$ cat src/rtl/dispatch_scheduler.sv
// Dispatch scheduler: holds one decoded instruction, classifies it and issues it
// to the ALU RS, load/store buffer or as a serializing op once credits allow.
module dispatch_scheduler #(
    parameter int unsigned RS_DEPTH  = 8,
    parameter int unsigned LSB_DEPTH = 8,
    parameter int unsigned ROB_DEPTH = 16
) (
    input  logic                         clk,
    input  logic                         rst,
    input  logic [4:0]                   in_op,
    input  logic [4:0]                   in_rs1,
    input  logic [4:0]                   in_rs2,
    input  logic [4:0]                   in_rd,
    input  logic [31:0]                  in_imm,
    input  logic                         in_has_imm,
    output logic                         in_ready,
    output logic                         rs_full,
    output logic                         rob_full,
    input  logic                         rs_release,
    input  logic                         lsb_release,
    input  logic                         rob_commit,
    input  logic                         flush,
    output logic                         issue_valid,
    output logic [2:0]                   issue_unit,
    output logic [4:0]                   issue_op,
    output logic [4:0]                   issue_rs1,
    output logic [4:0]                   issue_rs2,
    output logic [4:0]                   issue_rd,
    output logic [31:0]                  issue_imm,
    output logic                         issue_has_imm,
    output logic [$clog2(ROB_DEPTH)-1:0] issue_tag
);

    localparam int unsigned TAG_W = $clog2(ROB_DEPTH);
    localparam int unsigned RS_W  = $clog2(RS_DEPTH + 1);
    localparam int unsigned LSB_W = $clog2(LSB_DEPTH + 1);
    localparam int unsigned ROB_W = $clog2(ROB_DEPTH + 1);

    localparam logic [4:0] OP_BUBBLE = 5'h1F;
    localparam logic [2:0] UNIT_ALU  = 3'b001;
    localparam logic [2:0] UNIT_LSB  = 3'b010;
    localparam logic [2:0] UNIT_SYS  = 3'b100;

    typedef enum logic [1:0] {
        ST_IDLE   = 2'd0,
        ST_HELD   = 2'd1,
        ST_STALL  = 2'd2,
        ST_SERIAL = 2'd3
    } state_t;

    state_t state, state_next;

    logic [2:0]       held_unit;
    logic [4:0]       held_op, held_rs1, held_rs2, held_rd;
    logic [31:0]      held_imm;
    logic             held_has_imm;

    logic [RS_W-1:0]  rs_cnt, rs_tmp, rs_next;
    logic [LSB_W-1:0] lsb_cnt, lsb_tmp, lsb_next;
    logic [ROB_W-1:0] rob_cnt, rob_tmp, rob_next;
    logic [TAG_W-1:0] tag, tag_next;

    logic held_c, can_issue_c, fire_c, capture_c;

    // Op decode: 0..19 ALU, 20..27 load/store, 28..31 serializing
    function automatic logic [2:0] classify(input logic [4:0] op);
        if (op < 5'd20)      return UNIT_ALU;
        else if (op < 5'd28) return UNIT_LSB;
        else                 return UNIT_SYS;
    endfunction

    // FSM state register
    always_ff @(posedge clk) begin
        if (!rst) state <= ST_IDLE;
        else      state <= state_next;
    end

    // Issue decision, accept handshake and next state
    always_comb begin
        state_next  = state;
        can_issue_c = 1'b0;
        held_c      = (state != ST_IDLE);

        if (held_unit[0])
            can_issue_c = (rs_cnt != '0) && (rob_cnt != '0);
        else if (held_unit[1])
            can_issue_c = (lsb_cnt != '0) && (rob_cnt != '0);
        else
            can_issue_c = (rs_cnt != '0) && (rob_cnt == ROB_W'(ROB_DEPTH));

        fire_c    = held_c && can_issue_c && !flush;
        in_ready  = !held_c || fire_c;
        capture_c = in_ready && (in_op != OP_BUBBLE) && !flush;

        case (state)
            ST_IDLE: begin
                if (capture_c) state_next = ST_HELD;
            end
            default: begin
                if (fire_c)
                    state_next = capture_c ? ST_HELD : ST_IDLE;
                else
                    state_next = held_unit[2] ? ST_SERIAL : ST_STALL;
            end
        endcase

        if (flush) state_next = ST_IDLE;
    end

    // Credit and tag bookkeeping; a release at full credit is dropped
    always_comb begin
        rs_tmp   = rs_cnt - RS_W'(fire_c && !held_unit[1]);
        rs_next  = rs_tmp + RS_W'(rs_release && (rs_tmp != RS_W'(RS_DEPTH)));
        lsb_tmp  = lsb_cnt - LSB_W'(fire_c && held_unit[1]);
        lsb_next = lsb_tmp + LSB_W'(lsb_release && (lsb_tmp != LSB_W'(LSB_DEPTH)));
        rob_tmp  = rob_cnt - ROB_W'(fire_c);
        rob_next = rob_tmp + ROB_W'(rob_commit && (rob_tmp != ROB_W'(ROB_DEPTH)));
        tag_next = tag;
        if (fire_c)
            tag_next = (tag == TAG_W'(ROB_DEPTH - 1)) ? '0 : tag + TAG_W'(1);

        if (flush) begin
            rs_next  = RS_W'(RS_DEPTH);
            lsb_next = LSB_W'(LSB_DEPTH);
            rob_next = ROB_W'(ROB_DEPTH);
            tag_next = '0;
        end
    end

    // Hold register, credits and registered issue outputs
    always_ff @(posedge clk) begin
        if (!rst) begin
            held_unit     <= UNIT_ALU;
            held_op       <= OP_BUBBLE;
            held_rs1      <= '0;
            held_rs2      <= '0;
            held_rd       <= '0;
            held_imm      <= '0;
            held_has_imm  <= 1'b0;
            rs_cnt        <= RS_W'(RS_DEPTH);
            lsb_cnt       <= LSB_W'(LSB_DEPTH);
            rob_cnt       <= ROB_W'(ROB_DEPTH);
            tag           <= '0;
            rs_full       <= 1'b0;
            rob_full      <= 1'b0;
            issue_valid   <= 1'b0;
            issue_unit    <= 3'b000;
            issue_op      <= OP_BUBBLE;
            issue_rs1     <= '0;
            issue_rs2     <= '0;
            issue_rd      <= '0;
            issue_imm     <= '0;
            issue_has_imm <= 1'b0;
            issue_tag     <= '0;
        end else begin
            rs_cnt      <= rs_next;
            lsb_cnt     <= lsb_next;
            rob_cnt     <= rob_next;
            tag         <= tag_next;
            rs_full     <= (rs_next == '0);
            rob_full    <= (rob_next == '0);
            issue_valid <= fire_c;
            issue_unit  <= fire_c ? held_unit : 3'b000;

            if (fire_c) begin
                issue_op      <= held_op;
                issue_rs1     <= held_rs1;
                issue_rs2     <= held_rs2;
                issue_rd      <= held_rd;
                issue_imm     <= held_imm;
                issue_has_imm <= held_has_imm;
                issue_tag     <= tag;
            end

            if (capture_c) begin
                held_unit    <= classify(in_op);
                held_op      <= in_op;
                held_rs1     <= in_rs1;
                held_rs2     <= in_rs2;
                held_rd      <= in_rd;
                held_imm     <= in_imm;
                held_has_imm <= in_has_imm;
            end
        end
    end

endmodule

$ cat config.mk
export PLATFORM = asap7
export DESIGN_NAME = dispatch_scheduler
export DESIGN_NICKNAME = d
export VERILOG_FILES = /design/src/rtl/dispatch_scheduler.sv
export SDC_FILE = /design/constraint.sdc
export NUM_CORES = 1
export LEC_CHECK = 0
export BUFFER_PORTS_ARGS = -buffer_cell BUFx2_ASAP7_75t_R
export CAP_MARGIN = 10
export CORE_MARGIN = 2
export CORE_UTILIZATION = 53
export CORNER = BC
export DETAILED_ROUTE_END_ITERATION = 12
export PLACE_DENSITY = 0.82
export SYNTH_ARGS = -nofsm -noshare
export SYNTH_HDL_FRONTEND = slang
export SYNTH_SLANG_ARGS = --single-unit
export TNS_END_PERCENT = 5
$ cat constraint.sdc
# times in ps, capacitances in fF
create_clock -name clk -period 430 [get_ports clk]
set_input_delay 43 -clock clk [delete_from_list [all_inputs] [get_ports clk]]
set_output_delay 43 -clock clk [all_outputs]
set_load 1 [all_outputs]
After elaboration in Yosys (flattened, before gate mapping)
Index checks and enable logic that the tools add are counted.
Storage, ports and cells
  register bits after elaboration: 138
  input bits: 59
  logic and storage cells: 77
  output and inout port bits: 64
Operators by class
  bitwise logic cells: 1
  eq/ne operators: 7
  $add $sub $neg: 7
  reduce and logical (&&, ||, !) cells: 25
  order comparisons: 2
  multiplexer cells: 12
Operator list (count)
  $logic_and A1 B1 Y1: 12
  $lt A5 B5 Y1 const B: 2
  $ne A5 B5 Y1 const B: 2
  $add A4 B1 Y4: 2
  $mux W4: 2
  $ne A4 B4 Y1 const B: 2
  $reduce_bool A4 Y1: 2
  $sub A4 B1 Y4: 2
  $mux W2: 3
  $mux W3: 2
  $add A5 B1 Y5: 1
  $eq A5 B5 Y1 const B: 1
  $logic_not A5 Y1: 1
  $mux W5: 1
  $reduce_bool A5 Y1: 1
  $sub A5 B1 Y5: 1
  $add A4 B1 Y4 const B: 1
  $eq A4 B4 Y1 const B: 1
  $logic_not A4 Y1: 1
  $mux W1: 4
  $logic_not A1 Y1: 3
  $logic_not A2 Y1: 1
  $ne A2 B2 Y1 const B: 1
  $reduce_and A2 Y1: 1
  4 further kinds: 4

Logic depth before layout (Yosys ltp)
Gate-level depths: netlist (run 1).
  depth after elaboration: 13
  depth in mapped cells: 10
  depth with buffers taken out: 7

Worst setup path before layout (run 1)
OpenSTA, ideal clock, no wires.
  path kind: register to register
  start: register rob_cnt[2]
  end: register held_has_imm
  setup time: 15.2 ps
  data required time: 414.8 ps
  clock period less this slack: 245.6 ps
  path slack: 184.4 ps
  path buffers: 3
  cell stages (with the launch flop): 9
  arrival time: 230.4 ps
  cells stage by stage: DFFHQNx1 AND4x1 AOI221x1 AOI22x1 OR3x1 BUFx6f BUFx12f BUFx6f OA211x2
Between the ends
  longest elaborated chain between the ends: 9
  elaborated cells on any way between the ends: 12
  classes of those cells: eq/ne: 1; mux: 2; reduce/logical: 9
RTL lines
  start: declaration: RTL line 60  | logic [ROB_W-1:0] rob_cnt, rob_tmp, rob_next;
  start signal: assignment: RTL line 142  | rob_cnt <= ROB_W'(ROB_DEPTH);
  start signal: assignment: RTL line 158  | rob_cnt <= rob_next;
  $eq A5 B5 Y1 / $reduce_bool A5 Y1 (equally long branches): RTL line 89, 85, 87
  $logic_and A1 B1 Y1 (on tied branches): RTL line 89, 87
  $mux W1: RTL line 86  | else if (held_unit[1])
  $mux W1 (*): RTL line 84  | if (held_unit[0])
  $logic_and A1 B1 Y1 (*) (2 in series): RTL line 91  | fire_c = held_c && can_issue_c && !flush;
  $logic_or A1 B1 Y1 (*): RTL line 92  | in_ready = !held_c || fire_c;
  $logic_and A1 B1 Y1 (*) (2 in series): RTL line 93  | capture_c = in_ready && (in_op != OP_BUBBLE) && !flush;
  end signal: assignment: RTL line 182  | held_has_imm <= in_has_imm;
  end: declaration: RTL line 56  | logic held_has_imm;
Mark *: on every way between the ends. The rest lies on a longest branch, timed or not.
A chain may end at the register's enable or synchronous reset.

Final worst setup path (run 1)
  start: register rob_cnt[2]
  end: register held_rs2[3]
Between the ends
  longest elaborated chain between the ends: 9
  elaborated cells on any way between the ends: 12
  classes of those cells: eq/ne: 1; mux: 2; reduce/logical: 9
RTL lines
  $eq A5 B5 Y1 / $reduce_bool A5 Y1 (equally long branches): RTL line 89, 85, 87
  $logic_and A1 B1 Y1 (on tied branches): RTL line 89, 87
  $mux W1: RTL line 86
  $mux W1 (*): RTL line 84
  $logic_and A1 B1 Y1 (*) (2 in series): RTL line 91
  $logic_or A1 B1 Y1 (*): RTL line 92
  $logic_and A1 B1 Y1 (*) (2 in series): RTL line 93
  end signal: assignment: RTL line 179  | held_rs2 <= in_rs2;
  end: declaration: RTL line 54  | logic [4:0] held_op, held_rs1, held_rs2, held_rd;
Marked as above.

==> metrics.md, run 1 <==
| Metric | Value |
|---|---|
| Final nets | between 800 and 900 |
| # Post-CTS Setup Buffers | 0 |
| Worst EP required | slightly below 500 ps |
| Critical R2R Launch | rob_cnt[2] |
| Synth Net Count | slightly below 700 |
| Predominant post-synthesis flop cell | DFFHQNx1 |
| Buffers on Ports | roughly 120 |
| Critical path arrival | 377 ps |
| # diodes | 0 |
| Core Region | roughly 160 µm² |
| Cell area after layout | 104 µm² |
| Vias in the first global route | 5438 |
| Post-synth top area share | 0.468 |
| Clock skew | 4.00 ps |
| CTS clk-pin slew, worst paths | 12 ps |
| Area taken by multi-input logic gates | 37.9 µm² |
| Ys async rst share | 0 |
| Setup CP Type | flop to flop |
| Area leader, netlist | DFFHQNx1 |
| H-tree depth | 4 |
| CTS buffer count | 17 |
| Final hold violations | 0 |
| # fillers | ~760 |
| CP Max Fanout | 33 |
| Core Util, Final | 0.660 |
| Worst hold path class | primary input to flop |
| Tmin final | around 320 ps |
| Via/cell ratio | slightly below 7 |
| HPWL Detailed | roughly 1.2 mm |
| Global route overflow | 0 |
| CP startpoint | rob_cnt[2] |
| FF+latch area | ~40 µm² |
| Overall routing resource usage | 0.0730 |
| RSZ-0062 raised after global routing | false |
| Status | finished, final reports clean |
| CP endpoint kind | flop |
| Top post-synthesis cells by count | DFFHQNx1, NAND2x1, OA211x2 |
| Die area | around 280 µm² |
| Synthesis-to-finish area growth | 20.5% |
| DP Area | 94.4 µm² |
| Max-slew violations | 0 |
| Max cap viols | 0 |
| Yosys cell types | 36 |
| CTS resizes | 0 |
| Number of remaining DRC errors | 0 |
| Critical Path Start Type | flop |
| Post-Syn Area | about 86 µm² |
| Synth Register Bits | roughly 140 |
| Crit-path cells | AND4x1 > OR3x2 > AND2x4 > AOI22x1 > OR3x2 > BUFx3 > NAND2x1 > OA211x2 |
| Power density over the cells | approximately 12000 nW/µm² |
| Synth Area per Inst | ~0.13 µm² |
| Starting DRT DRC Count | between 150 and 200 |
| # clock sinks | roughly 140 |
| Period utilization | 0.756 |
| Cell mode on critical path | OR3x2 |
| Largest net degree at the start of global routing | 76 |
| WL final | about 1.7 mm |
| Drt first pass iters | 4 |
| Leakage | ~69 nW |
| CTS Hold Bufs | 3 |
| WL/cell | between 1.5 and 2 µm |
| Vias | 6092 |
| Worst stage delay on the critical path | a little under 70 ps |
| Die W | approximately 17 µm |
| Top-count cell post-synth | DFFHQNx1 |
| Post-Synthesis Cells | ~640 |
| YS warnings | 1 |
| Gpl congestion | about 0.57 |
| Layout cell share with drive strength beyond 1 | 0.461 |
| Maximum achievable frequency | just over 3000 MHz |
| VDD IR max | about 0.0039 V |
| Initial Utilization | 0.548 |
| Total Neg Setup Slack | 0 ps |
| Top Ports | about 120 |
| Row cnt | 46 |
| CP max stage cell | OR3x2 |
| Clk root buf | BUFx4 |
| CTS tree | done |
| Seq/Total Area, Yosys | 0.468 |
| Clock latency on the worst-skew pair | just over 60 ps |
| CTS Buffer Depth | 2 |
| Max_slew headroom | 0.619 |
| First-pass GRT wire length | 2.68 mm |
| Die Height | ~17 µm |
| DRT antenna net count | 0 |
| Slew @ Worst Pin | ~120 ps |
| Setup Viol. Count Final | 0 |
| Worst hold start | in_imm[1] |
| Synth top area cells | DFFHQNx1, OA211x2, NAND2x1 |
[sequential cells by signal, indices dropped and copies added (netlist names), 3 cells and up]
| register | flops |
|---|---|
| held_unit | 3 |
| issue_rd | 5 |
| tag | 4 |
| held_rs2 | 5 |
| held_imm | 32 |
| rob_cnt | 5 |
| held_rs1 | 5 |
| issue_unit | 3 |
| issue_tag | 4 |
| issue_rs1 | 5 |
| issue_imm | 32 |
| issue_rs2 | 5 |
| held_op | 5 |
| lsb_cnt | 4 |
| issue_op | 5 |
| held_rd | 5 |
| rs_cnt | 4 |
[power by group]
part	switching, W	internal, W
registers	0.0000213	0.000532
clock network	0.000198	0.000353
logic	0.0000829	0.0000906
total	0.000302	0.000976
[stage by stage]
| stage | power (W) | worst slack [ps] | std cells | hold WS [ps] |
|---|---|---|---|---|
| 2_1_floorplan | 0.000698 | 184 | 637 | 43.2 |
| 3_3_place_gp | 0.000727 | 118 | 815 | 44.3 |
| 3_5_place_dp | 0.000731 | 113 | 815 | 44.1 |
| 4_1_cts | 0.00127 | 115 | 850 | 0.0859 |
| 5_1_grt | 0.00131 | 100 | 894 | 0.0813 |
| 6_report | 0.00128 | 105 | 894 | 3.83 |
[final timing paths]
check	endpoint	slack, ps	cells after the start
hold reg to reg	issue_op[1]	45	2
hold / removal	held_imm[1]	4	2
setup / recovery	held_rs2[3]	105	8
setup reg to reg	held_rs2[3]	105	8
[logic make-up (layout without fill, tap and decap cells)]
group | count (synthesis) | in the layout | synth area share
AND/OR/NAND/NOR | 203 | 203 | 0.213
flip-flops | 138 | 138 | 0.468
AO/OA/AOI/OAI | 157 | 157 | 0.209
buffers and inverters | 129 | 294 | 0.0912
XOR/XNOR | 10 | 10 | 0.0187
[metal layers]
layer / up-vias / GRT usage / wire length, µm
M6: 0 / 0 / 0
M1: 2445 / - / -
M2: 3179 / 0.160 / 649
M5: 2 / 0.0286 / 84
M3: 379 / 0.139 / 814
M4: 87 / 0.0302 / 181
M7: - / 0 / 0
[cell type report]
type,count,area share
Tap cell,92,0.0259
Sequential cell,138,0.388
Clock inverter,7,0.00521
Clock buffer,25,0.0511
Timing Repair Buffer,177,0.128
Multi-Input combinational cell,370,0.366
Inverter,85,0.0359
[critical path, delay by kind of cell, from the launching register on]
| family | cells | cell delay, ps |
|---|---|---|
| flip-flops | 1 | 52 |
| AND/OR/NAND/NOR | 5 | 161 |
| AO/OA/AOI/OAI | 2 | 40 |
| buffers and inverters | 1 | 44 |
[placed cells by master, fill, tap and decap left out, types with 2 or more instances in the layout]
cell,count
BUFx4f,2
OA21x2,14
XNOR2x2,6
BUFx6f,4
INVx3,6
OAI21x1,7
BUFx3,4
NOR3x1,2
XOR2x2,4
AND3x1,22
DFFHQNx1,138
AND4x1,3
OR3x2,2
AO32x1,3
AND2x2,18
NOR2x1,11
OR5x1,2
AND5x1,2
OR2x2,7
AO221x1,3
OR3x1,11
OA211x2,105
BUFx10,16
AOI21x1,2
AO21x1,17
INVx1,85
BUFx24,3
BUFx2,171
NAND2x1,116
OR4x1,4
No activity file was read; power rests on OpenSTA's default activity.
==> run 2: changes to the inputs <==
--- a/config.mk
+++ b/config.mk
@@ -8,7 +8,7 @@
 export BUFFER_PORTS_ARGS = -buffer_cell BUFx2_ASAP7_75t_R
 export CAP_MARGIN = 10
 export CORE_MARGIN = 2
-export CORE_UTILIZATION = 53
+export CORE_UTILIZATION = 51
 export CORNER = BC
 export DETAILED_ROUTE_END_ITERATION = 12
 export PLACE_DENSITY = 0.82
==> constraint.sdc (replaced) <==
# times in ps, capacitances in fF
create_clock -name clk -period 295 [get_ports clk]
set_input_delay 29.5 -clock clk [delete_from_list [all_inputs] [get_ports clk]]
set_output_delay 29.5 -clock clk [all_outputs]
set_load 1 [all_outputs]
==> run 2 against run 1 <==
  * Cell area up 4.9%
  * Largest cell class unchanged
  * Flip-flop and latch count unchanged
  * Critical path depth down 2
  * Critical path type is now flop to output pin
==> metrics.md, run 2 (synthesis results as in run 1) <==
| Metric | Value |
|---|---|
| Status | finished, final reports clean (unchanged) |
| Setup CP Type | flop to output pin (was flop to flop) |
| Setup Viol. Count Final | 0 (unchanged) |
| M2 WL | 683 µm (was 649 µm) |
| Maximum achievable frequency | 3540 MHz |
| # fillers | 728 (was 756) |
| CP Max Fanout | 16 (was 33) |
| Initial Utilization | 0.525 (was 0.548) |
| Largest regs | held_imm x32, issue_imm x32 (unchanged) |
| Gpl congestion | 0.579 (was 0.567) |
| Max_slew headroom | 0.688 (was 0.619) |
| Max-slew violations | 0 (unchanged) |
| Cell area after layout | 109 µm² (was 104 µm²) |
| Clock latency on the worst-skew pair | 63 ps (was 62 ps) |
| WL/cell | 1.93 µm (was 1.94 µm) |
| CTS Buffer Depth | 2 (unchanged) |
| Critical path arrival | 253 ps (was 377 ps) |
| CTS tree | done (unchanged) |
| Final Hold Slack | 4.74 ps (was 3.83 ps) |
| Slew @ Worst Pin | 99.8 ps (was 122 ps) |
| Worst stage delay on the critical path | 48 ps (was 68 ps) |
| Vias in the first global route | 6033 (was 5438) |
| WL M4 | 189 µm (was 181 µm) |
| DP Area | 95.3 µm² (was 94.4 µm²) |
| Synthesis-to-finish area growth | 26.5% (was 20.5%) |
| Crit path depth | 6 (was 8) |
| VDD IR max | 0.00548 V (was 0.00386 V) |
| Routed wl M3 | 905 µm (was 814 µm) |
| Period utilization | 0.957 |
| Row cnt | 47 (was 46) |
| H-tree depth | 4 (unchanged) |
| Drt first pass iters | 4 (unchanged) |
| Final Power | 0.00188 W (was 0.00128 W) |
| RSZ-0062 raised after global routing | false (unchanged) |
| Critical Path Start Type | flop (unchanged) |
| FF+latch area | 40.3 µm² (was 40.2 µm²) |
| Leakage | 72.3 nW (was 68.7 nW) |
| CP max stage cell | DFFHQNx1 (was OR3x2) |
| Buffers on Ports | 122 (unchanged) |
| Tmin final | 282 ps |
| Layout cell share with drive strength beyond 1 | 0.504 (was 0.461) |
| Worst hold path class | primary input to flop (unchanged) |
| CTS buffer count | 17 (unchanged) |
| Core Util, Final | 0.664 (was 0.660) |
| Total Neg Setup Slack | 0 ps (unchanged) |
| CTS clk-pin slew, worst paths | 13 ps (was 12 ps) |
| DRT antenna net count | 0 (unchanged) |
| HPWL Detailed | 1.29 mm (was 1.24 mm) |
| Most common cell after layout, fill and taps aside | BUFx2 (unchanged) |
| Via/cell ratio | 6.76 (was 6.81) |
| Die Height | 17.0 µm (was 16.7 µm) |
| Area taken by multi-input logic gates | 37.9 µm² (unchanged) |
| Overall routing resource usage | 0.0762 (was 0.0730) |
| Crit-path cells | AND4x1 > OR3x2 > AND2x4 > AOI22x1 > INVx1 > BUFx2 (was AND4x1 > OR3x2 > AND2x4 > AOI22x1 > OR3x2 > BUFx3 > NAND2x1 > OA211x2) |
| Global route overflow | 0 (unchanged) |
| CP endpoint kind | output pin (was flop) |
| CP top delay family | simple AND/OR/NAND/NOR gates (unchanged) |
| Hold Crit Depth | 5 (was 2) |
| Die W | 17.0 µm (was 16.7 µm) |
| Vias | 6509 (was 6092) |
| First-pass GRT wire length | 2.88 mm (was 2.68 mm) |
| Core Region | 164 µm² (was 157 µm²) |
| Final nets | 915 (was 848) |
| Clk root buf | BUFx4 (unchanged) |
| Top Ports | 123 (unchanged) |
| Die area | 288 µm² (was 280 µm²) |
| Final hold violations | 0 (unchanged) |
| R2R depth | 8 (unchanged) |
| Clock skew | 5.77 ps (was 4.00 ps) |
| Max cap viols | 0 (unchanged) |
| Power density over the cells | 17300 nW/µm² (was 12300 nW/µm²) |
| # diodes | 0 (unchanged) |
| Worst EP required | 266 ps (was 483 ps) |
| Most frequent cells in the layout | BUFx2, DFFHQNx1, NAND2x1, OA211x2, INVx1 (unchanged) |
| WL final | 1.86 mm (was 1.73 mm) |
| Largest net degree at the start of global routing | 60 (was 76) |
| Starting DRT DRC Count | 243 (was 181) |
| Buffer and inverter count on the worst path | 2 (was 1) |
| # clock sinks | 138 (unchanged) |
| Number of remaining DRC errors | 0 (unchanged) |
[run 2: cell count changes in the layout (fill, tap and decap cells not counted), sizes merged]
cell and change:
BUF +68, INV -1
[run 2: what timing repair did]
action	in CTS	in global routing
endpoints found under the hold margin	53	25
setup endpoints to repair	0	1
setup buffers	0	1
resized for setup	0	1
hold buffers	79	25
[run 2: worst paths after layout]
check	startpoint	to	slack (ps)
max reg2reg	rob_cnt[0]	held_imm[17]	16
min reg2reg	issue_op[1]	issue_op[1]	45
min	in_op[0]	held_op[0]	5
max	rob_cnt[3]	in_ready	13
[run 2: layout make-up]
class | instances | share of cell area
sequential | 138 | 0.370
multi-input combinational | 370 | 0.349
timing repair buffer | 244 | 0.169
clock buffer | 26 | 0.0481
inverter | 85 | 0.0342
tap | 94 | 0.0252
clock inverter | 6 | 0.00483
[run 2: per-layer routing]
| metal | vias up | track usage |
|---|---|---|
| M1 | 2579 | - |
| M3 | 441 | 0.154 |
| M4 | 86 | 0.0265 |
| M7 | - | 0 |
| M5 | 2 | 0.0255 |
| M6 | 0 | 0 |
| M2 | 3401 | 0.164 |
[run 2: through the flow]
stage          cells  setup slack [ps]
6_report         963              12.6
5_1_grt          963              5.25
4_1_cts          937              10.7
3_5_place_dp     826              28.6
3_3_place_gp     826              33.6
2_1_floorplan    637              49.4
[run 2: worst register-to-register path, delay by kind of cell (launching register included)]
kind / cells / stage delay, ps
flip-flops: 1 / 50
AND/OR/NAND/NOR: 5 / 149
buffers and inverters: 1 / 24
AO/OA/AOI/OAI: 2 / 45
[run 2: power breakdown]
part           leakage (nW)  switching (W)  internal (W)
registers              22.0      0.0000306      0.000776
clock network          5.37       0.000289      0.000507
logic                  44.9       0.000128      0.000146
